--- config.mk ---
export PLATFORM = ihp-sg13g2
export DESIGN_NAME = op_issuer
export DESIGN_NICKNAME = d
export VERILOG_FILES = /design/src/rtl/op_issuer.sv
export SDC_FILE = /design/constraint.sdc
export NUM_CORES = 1
export LEC_CHECK = 0
export BUFFER_PORTS_ARGS = -buffer_cell sg13g2_buf_2
export CORE_MARGIN = 25
export CORE_UTILIZATION = 28
export DETAILED_ROUTE_END_ITERATION = 8
export PLACE_DENSITY_LB_ADDON = 0.3
export SYNTH_ARGS = -nofsm -noshare
export SYNTH_HDL_FRONTEND = slang
export SYNTH_SLANG_ARGS = --single-unit
--- constraint.sdc ---
create_clock -name clock -period 1.4 [get_ports clock]
set_input_delay 0.14 -clock clock [delete_from_list [all_inputs] [get_ports clock]]
set_output_delay 0.14 -clock clock [all_outputs]
set_load 0.02 [all_outputs]
--- src/rtl/op_issuer.sv ---
// rtl/op_issuer.sv - host-side op-word issuer: writes scalar/meta, polls OP_ADDR, returns status
module op_issuer #(
  parameter int ADDR_WIDTH    = 10,
  parameter int DATA_WIDTH    = 32,
  parameter int OP_ADDR       = 0,
  parameter int SCALAR_ADDR   = 1,
  parameter int POLL_GAP      = 4,
  parameter int TIMEOUT_POLLS = 1024
) (
  input  logic                  clock,
  input  logic                  reset,
  input  logic                  cmd_valid,
  output logic                  cmd_ready,
  input  logic [DATA_WIDTH-1:0] cmd_meta,
  input  logic [DATA_WIDTH-1:0] cmd_scalar,
  output logic                  resp_valid,
  input  logic                  resp_ready,
  output logic [1:0]            resp_status,
  output logic [31:0]           resp_cycles,
  output logic                  busy,
  output logic                  mem_read,
  output logic                  mem_write,
  output logic [ADDR_WIDTH-1:0] mem_address,
  output logic [DATA_WIDTH-1:0] mem_writedata,
  input  logic [DATA_WIDTH-1:0] mem_readdata
);

  // op_code lives in the low nibble of the meta word
  localparam logic [3:0] OPC_MAT_ADD      = 4'h1;
  localparam logic [3:0] OPC_MAT_SCAL_MUL = 4'h2;
  localparam logic [3:0] OPC_MAT_SCAL_DIV = 4'h3;
  localparam logic [3:0] OPC_MAT_SCAL_ADD = 4'h4;
  localparam logic [3:0] OPC_MAT_SCAL_INV = 4'h5;

  localparam logic [1:0] ST_OK      = 2'd0;
  localparam logic [1:0] ST_TIMEOUT = 2'd1;
  localparam logic [1:0] ST_BADOP   = 2'd2;

  localparam int GW = $clog2(POLL_GAP + 1);
  localparam logic [GW-1:0]         GAP_LOAD = GW'(POLL_GAP);
  localparam logic [31:0]           POLL_LIM = 32'(TIMEOUT_POLLS);
  localparam logic [ADDR_WIDTH-1:0] A_OP     = ADDR_WIDTH'(OP_ADDR);
  localparam logic [ADDR_WIDTH-1:0] A_SCALAR = ADDR_WIDTH'(SCALAR_ADDR);

  typedef enum logic [2:0] {
    S_IDLE,
    S_WR_SCALAR,
    S_WR_OP,
    S_GAP,
    S_POLL_RD,
    S_POLL_CHK,
    S_RESP
  } state_t;

  state_t                state;
  logic [DATA_WIDTH-1:0] meta_q;
  logic [DATA_WIDTH-1:0] scalar_q;
  logic [GW-1:0]         gap_cnt;
  logic [31:0]           poll_cnt;
  logic [31:0]           cycles_q;
  logic [3:0]            cmd_op;
  logic                  is_scalar_op;
  logic                  is_add_op;
  logic                  accept;

  assign cmd_op       = cmd_meta[3:0];
  assign is_scalar_op = (cmd_op == OPC_MAT_SCAL_MUL) || (cmd_op == OPC_MAT_SCAL_DIV) ||
                        (cmd_op == OPC_MAT_SCAL_ADD) || (cmd_op == OPC_MAT_SCAL_INV);
  assign is_add_op    = (cmd_op == OPC_MAT_ADD);
  assign accept       = cmd_valid && cmd_ready;
  assign resp_cycles  = cycles_q;

  function automatic logic [31:0] sat_inc(input logic [31:0] v);
    return (v == 32'hFFFF_FFFF) ? v : v + 32'd1;
  endfunction

  // Outputs are registered: each branch sets the strobes that belong to the state being entered.
  always_ff @(posedge clock or negedge reset) begin
    if (!reset) begin
      state         <= S_IDLE;
      meta_q        <= '0;
      scalar_q      <= '0;
      gap_cnt       <= '0;
      poll_cnt      <= '0;
      cycles_q      <= '0;
      cmd_ready     <= 1'b0;
      busy          <= 1'b0;
      resp_valid    <= 1'b0;
      resp_status   <= ST_OK;
      mem_read      <= 1'b0;
      mem_write     <= 1'b0;
      mem_address   <= '0;
      mem_writedata <= '0;
    end else begin
      mem_read      <= 1'b0;
      mem_write     <= 1'b0;
      mem_address   <= '0;
      mem_writedata <= '0;
      case (state)
        S_IDLE: begin
          cmd_ready <= 1'b1;
          busy      <= 1'b0;
          if (accept) begin
            meta_q    <= cmd_meta;
            scalar_q  <= cmd_scalar;
            poll_cnt  <= '0;
            cycles_q  <= '0;
            cmd_ready <= 1'b0;
            busy      <= 1'b1;
            if (is_scalar_op) begin
              state         <= S_WR_SCALAR;
              mem_write     <= 1'b1;
              mem_address   <= A_SCALAR;
              mem_writedata <= cmd_scalar;
            end else if (is_add_op) begin
              state         <= S_WR_OP;
              mem_write     <= 1'b1;
              mem_address   <= A_OP;
              mem_writedata <= cmd_meta;
            end else begin
              state       <= S_RESP;
              resp_valid  <= 1'b1;
              resp_status <= ST_BADOP;
            end
          end
        end
        S_WR_SCALAR: begin
          state         <= S_WR_OP;
          mem_write     <= 1'b1;
          mem_address   <= A_OP;
          mem_writedata <= meta_q;
        end
        S_WR_OP: begin
          cycles_q <= sat_inc(cycles_q);
          gap_cnt  <= GAP_LOAD;
          state    <= S_GAP;
        end
        S_GAP: begin
          cycles_q <= sat_inc(cycles_q);
          gap_cnt  <= gap_cnt - GW'(1);
          if (gap_cnt == GW'(1)) begin
            state       <= S_POLL_RD;
            mem_read    <= 1'b1;
            mem_address <= A_OP;
          end
        end
        S_POLL_RD: begin
          cycles_q <= sat_inc(cycles_q);
          poll_cnt <= poll_cnt + 32'd1;
          state    <= S_POLL_CHK;
        end
        S_POLL_CHK: begin
          cycles_q <= sat_inc(cycles_q);
          if (mem_readdata == '0) begin
            state       <= S_RESP;
            resp_valid  <= 1'b1;
            resp_status <= ST_OK;
          end else if ((POLL_LIM != 32'd0) && (poll_cnt == POLL_LIM)) begin
            // op word is left in place; recovery belongs to the host
            state       <= S_RESP;
            resp_valid  <= 1'b1;
            resp_status <= ST_TIMEOUT;
          end else begin
            gap_cnt <= GAP_LOAD;
            state   <= S_GAP;
          end
        end
        S_RESP: begin
          if (resp_ready) begin
            state      <= S_IDLE;
            resp_valid <= 1'b0;
            cmd_ready  <= 1'b1;
            busy       <= 1'b0;
          end
        end
        default: begin
          state      <= S_IDLE;
          resp_valid <= 1'b0;
          cmd_ready  <= 1'b0;
          busy       <= 1'b0;
        end
      endcase
    end
  end

endmodule

==> impl_metrics.ini, run 1 <==
[final_layout]
syn_to_final_growth_pct = 38.22
num_antenna_cells = 0
fin_nets = 1264
stdcell_area_um2 = 18260
drive_above_1_share_pct = 23.81

[timing]
tightest_slew_ps = 394.3
rsz0062_at_grt = yes
fmax_ghz = 0.7560
period_needed_ps = 1323
fin_skew_ps = 4.872
finalSetupViolCount = 0
min_period_over_period_pct = 94.48
max-slew-margin-rel_pct = 84.27
drv_fanout = 1
finalSetupTns_ps = 0
final-hold-violation-count = 0
finalMaxSlewViolations = 0

[synthesis]
syn-cell-area_um2 = 13210
yosys-top-cells-area = dfrbpq_1 (53%), mux2_1 (5.4%), nand2_1 (4.9%)
yosys.area.top_type = dfrbpq_1
yosysWarningCount = 1
synth_flop_cell = dfrbpq_1
synth_seq_area_share_pct = 52.66
synthDistinctLibCells = 32
ys_seq_elements = 142
yosysMostFrequentCell = dfrbpq_1
synth_commonest_cells = dfrbpq_1 (142), nand2_1 (90), nor2_1 (56)
yosysTopAreaCellShare_pct = 52.66
synth.avg_cell_area_um2 = 17.07
synth_cells = 774

[clock_network]
clk_pin_slew_ps = 30
cts_made_buffers = 49
clk_latency_ps = 370
cts_tree = built
cts_root_buffer = buf_8
cts.sinks = 142
htree_levels = 5
clk_path_buf_depth = 3

[power]
p_seq_share_pct = 45.8
netSwitchingFraction_pct = 25.54
clkPwrFrac_pct = 29.2
total_power_mw = 16.70
power_switching_mw = 4.265
p_int_mw = 12.43
power.density_nw_per_um2 = 914.3
ir_worst_vdd_mv = 45.00
power.share.combinational_pct = 25.0
p_leak_nw = 1896

[place]
globalplace.congestion = 0.5813
place_hpwl_um = 25870
io_buffers = 171
dpl_cell_area_um2 = 15490

[critical_path]
critical_path_class = flip-flop to flip-flop
arrival_ps = 1570
endpoint = resp_status[0]
regToRegEndpoint = resp_status[0]
ff2ff_setup_slack_ps = 80
path_buf_inv = 2
crit_slowest_cell = dfrbpq_1
cp.required_ps = 1650
critPathMaxFanout = 8
worstReg2RegStart = state[1]
r2r.worst_path.cells = 6
cp.depth = 6
critPathMaxStageDelay_ps = 260
cp_top_family = buffers and inverters
crit_top_cell = buf_1
crit_path_end_kind = flip-flop
setup.worst_path.start = state[1]
critPathLaunchType = flip-flop
path_cells = or3_1 > buf_1 > buf_1 > mux2_1 > nand2b_1 > nand3_1

[global_routing]
overflow = 0
antenna_found_initial = 0
grt_usage_pct = 6.173
grt_pass1_vias = 7479
grt_pass1_wl_um = 51320
grt_max_degree = 17

[routing]
ant_nets = 0
route.metal3.wl_um = 16700
vias = 6838
top_layer = Metal4
first_pass_iters = 4
wirelength_metal2_um = 16850
drc = 0
drtIter0Drc = 252
wl_per_cell_um = 28.83
wl_um = 33900
wl_metal4_um = 349
via_per_inst = 5.815

[floorplanning]
die_h_um = 267.2
die_w_um = 267.2
io_pins = 181
tapCellCount = 0
row_count = 57
core_um2 = 46640
dieArea_um2 = 71410
start_util_pct = 28.33

[hold_path]
hold_class = input port to flip-flop

[job]
maxCapViolCount = 0

[run_status]
status = complete, but fails checks
violations = max-fanout violations
==> power groups by stage <==
| stage | Clock, mW | Sequential, mW | Combinational, mW |
|---|---|---|---|
| 2_1_floorplan | 0 | 8.00 | 2.17 |
| 3_3_place_gp | 0 | 7.68 | 3.99 |
| 3_5_place_dp | 0 | 7.70 | 3.99 |
| 4_1_cts | 4.96 | 7.65 | 4.13 |
| 5_1_grt | 5.17 | 7.75 | 4.64 |
| 6_report | 4.88 | 7.65 | 4.17 |
==> sequential cells by signal, summed over array words and instances (netlist names) <==
name           cells
cmd_ready          1
poll_cnt          32
state              3
mem_write          1
meta_q            32
busy               1
resp_cycles       32
gap_cnt            3
resp_valid         1
resp_status        2
mem_writedata     32
mem_read           1
mem_address        1
==> stage by stage <==
step / setup WS, ps / std cells / hold WS, ps / util (%)
2_1_floorplan: 1.965 / 782 / 237.0 / -
3_3_place_gp: -0.9349 / 1042 / 268.0 / 33.22
3_5_place_dp: -5.390 / 1042 / 266.6 / 33.22
4_1_cts: 22.02 / 1167 / 9.654 / 38.79
5_1_grt: -15.24 / 1176 / 5.764 / 39.15
6_report: 77.29 / 1176 / 34.22 / 39.15
==> timing repair <==
action	in CTS	in global routing
pin swaps	1	12
setup buffers	0	9
gates resized for setup	1	21
cloned	0	0
setup endpoints to repair	1	69
endpoints found under the hold margin	62	0
hold buffers	62	0
==> area by class of cell <==
cell class / count / area, um^2
fill: 2907 / 28380
timing repair buffer: 397 / 3892
sequential: 142 / 6964
inverter: 38 / 206.8
multi-input combinational: 527 / 5554
clock inverter: 14 / 76.20
clock buffer: 49 / 1504
tie: 9 / 65.32
==> placed cells by master (no fill, tap or decap), types with 35 or more instances in the layout <==
cell / count
buf_1: 129
buf_8: 37
nor2_1: 53
a22oi_1: 52
buf_2: 199
nand3_1: 35
dfrbpq_1: 138
inv_1: 52
mux2_1: 39
nand4_1: 43
nand2_1: 90
dlygate4sd3_1: 62
==> worst min path at each step <==
| stage | from | end | slack [ps] | depth (start not counted) |
|---|---|---|---|---|
| final | cmd_meta[2] | meta_q[2] | 30 | 2 |
| after global routing | cmd_meta[2] | meta_q[2] | 6 | 2 |
| after CTS | cmd_meta[2] | meta_q[2] | 10 | 2 |
| after detailed placement | meta_q[6] | mem_writedata[6] | 270 | 2 |
| after global placement | meta_q[14] | mem_writedata[14] | 270 | 2 |
| after floorplan | reset | busy | 240 | 0 |
==> logic make-up after synthesis <==
family | count (synthesis) | share of synthesized area, %
buffers and inverters | 104 | 5.851
flip-flops | 142 | 52.66
other | 1 | 0.05494
multiplexers | 39 | 5.356
AND/OR/NAND/NOR | 335 | 23.36
XOR/XNOR | 25 | 2.747
AO/OA/AOI/OAI | 128 | 9.970
==> layer usage <==
layer | track usage [%] | vias to the layer above
Metal4 | 0 | 0
Metal3 | 10.99 | 59
Metal2 | 13.96 | 3152
Metal5 | 0 | -
Metal1 | - | 3627
Note: power is estimated with default switching activity, not from simulation.
==> run 2, diff against run 1 <==
==> constraint.sdc (replaced) <==
create_clock -name clock -period 1.4 [get_ports clock]
set_input_delay 0.14 -clock clock [delete_from_list [all_inputs] [get_ports clock]]
set_output_delay 0.14 -clock clock [all_outputs]
set_load 0.1 [all_outputs]
==> impl_metrics.ini, run 2 (synthesized netlist as in run 1, its figures left out) <==
[place]
place_hpwl_um = 25880
dpl_cell_area_um2 = 15440
place_ws_ps = 32.97
io_buffers = 171
placed_cells = 1030
globalplace.congestion = 0.5874

[routing]
wl_um = 34520
via_per_inst = 5.982
first_pass_iters = 4
ant_nets = 0
wl_per_cell_um = 29.78
drc = 0
vias = 6933
drtIter0Drc = 303

[final_layout]
num_antenna_cells = 0
post-route-util_pct = 38.79
stdcell_count = 1159
drive_above_1_share_pct = 25.02
stdcell_area_um2 = 18090
final_cell_mix = buf_2 (195), buf_1 (117), dfrbpq_1 (114)
fin_nets = 1247
syn_to_final_growth_pct = 36.94
layout_commonest_cell = buf_2

[timing]
tightest_slew_ps = 446.8
finalSetupTns_ps = 0
drv_fanout = 1
period_needed_ps = 1324
fin_skew_ps = 16.94
finalSetupViolCount = 0
max-slew-margin-rel_pct = 82.18
finalMaxSlewViolations = 0
fmax_ghz = 0.7553
layout_setup_ws_ps = 76.01
final-hold-violation-count = 0
min_period_over_period_pct = 94.57

[floorplanning]
dieArea_um2 = 71410
row_count = 57
core_um2 = 46640
die_w_um = 267.2
die_h_um = 267.2
start_util_pct = 28.33
tapCellCount = 0
io_pins = 181

[job]
maxCapViolCount = 0

[clock_network]
cts.sinks = 142
htree_levels = 5
cts_root_buffer = buf_8
clk_pin_slew_ps = 30
cts_tree = built
clk_latency_ps = 380
clk_path_buf_depth = 3
cts_made_buffers = 49

[run_status]
violations = max-fanout violations
status = complete, but fails checks

[critical_path]
critical_path_class = flip-flop to flip-flop
cp_top_family = simple AND/OR/NAND/NOR gates
critPathLaunchType = flip-flop
crit_slowest_cell = nor4_2
path_buf_inv = 2
critPathMaxFanout = 4
critPathMaxStageDelay_ps = 250
path_cells = nand4_1 > buf_1 > nor4_2 > buf_1 > nand3b_1 > xnor2_1 > nor2_1
worstReg2RegStart = poll_cnt[2]
crit_path_end_kind = flip-flop
setup.worst_path.start = poll_cnt[2]
cp.required_ps = 1650
arrival_ps = 1580
crit_top_cell = buf_1

[global_routing]
grt_pass1_wl_um = 51390
grt_max_degree = 17
overflow = 0
grt_pass1_vias = 7250
grt_usage_pct = 6.239
antenna_found_initial = 0

[power]
ir_worst_vdd_mv = 22.79
p_leak_nw = 1910
power.share.combinational_pct = 30.9
netSwitchingFraction_pct = 32.65
power_switching_mw = 6.018
p_int_mw = 12.41
clkPwrFrac_pct = 26.7
p_seq_share_pct = 42.4
power.density_nw_per_um2 = 1019

[hold_path]
min-delay-start = cmd_meta[1]
hold_class = input port to flip-flop
-- run 2: cell count changes in the layout (fill, tap and decap cells not counted), sizes merged --
cell         previous run  this run
dlygate4sd3            62        61
buf                   384       368
-- run 2: final timing paths --
path | endpoint | cells past startpoint | slack, ps
hold reg to reg | mem_writedata[18] | 2 | 280
setup / recovery | poll_cnt[16] | 7 | 80
max in group asynchronous | poll_cnt[9] | 3 | 890
hold / removal | meta_q[1] | 2 | 20
setup reg to reg | poll_cnt[16] | 7 | 80
min in group asynchronous | mem_writedata[26] | 2 | 140
-- run 2: worst reg2reg max path: stages, from the launching register on --
cell and delay (ps):
dfrbpq_1 210, nand4_1 180, buf_1 140, nor4_2 250, buf_1 170, nand3b_1 110
xnor2_1 110, nor2_1 60
-- run 2: through the flow --
step | total power [mW] | hold WS, ps
CTS | 18.47 | 1.032
detailed placement | 13.41 | 274.7
global placement | 13.39 | 264.5
global route | 19.24 | 6.849
finish | 18.43 | 18.78
floorplan | 11.97 | 237.0
-- run 2: metal layers --
| metal | GRT usage [%] | up-vias | wire length [um] |
|---|---|---|---|
| Metal4 | 0 | 0 | 749 |
| Metal3 | 10.72 | 132 | 16610 |
| Metal1 | - | 3590 | - |
| Metal5 | 0 | - | 0 |
| Metal2 | 14.59 | 3211 | 17160 |
-- run 2: timing repair --
item / 4_1_cts / 5_1_grt
hold buffers: 61 / 0
endpoints found under the hold margin: 61 / 0
setup buffers: 0 / 5
resized for setup: 0 / 10
endpoints found under the setup margin: 0 / 38
-- run 2: final cells by class --
class                   count  area, um^2
fillers                  2900       28550
clock inverters            14       76.20
multi-input cells         527        5490
repair buffers            380        3743
flip-flops and latches    142        7007
tie cells                   9       65.32
clock buffers              49        1504
inverters                  38       206.8
-- run 2: power by group through the flow --
| stage | Sequential, mW | Clock [mW] | Combinational, mW |
|---|---|---|---|
| 4_1_cts | 7.80 | 4.96 | 5.71 |
| 5_1_grt | 7.91 | 5.20 | 6.13 |
| 6_report | 7.81 | 4.92 | 5.71 |
| 3_3_place_gp | 7.82 | 0 | 5.57 |
| 2_1_floorplan | 9.73 | 0 | 2.23 |
| 3_5_place_dp | 7.84 | 0 | 5.57 |
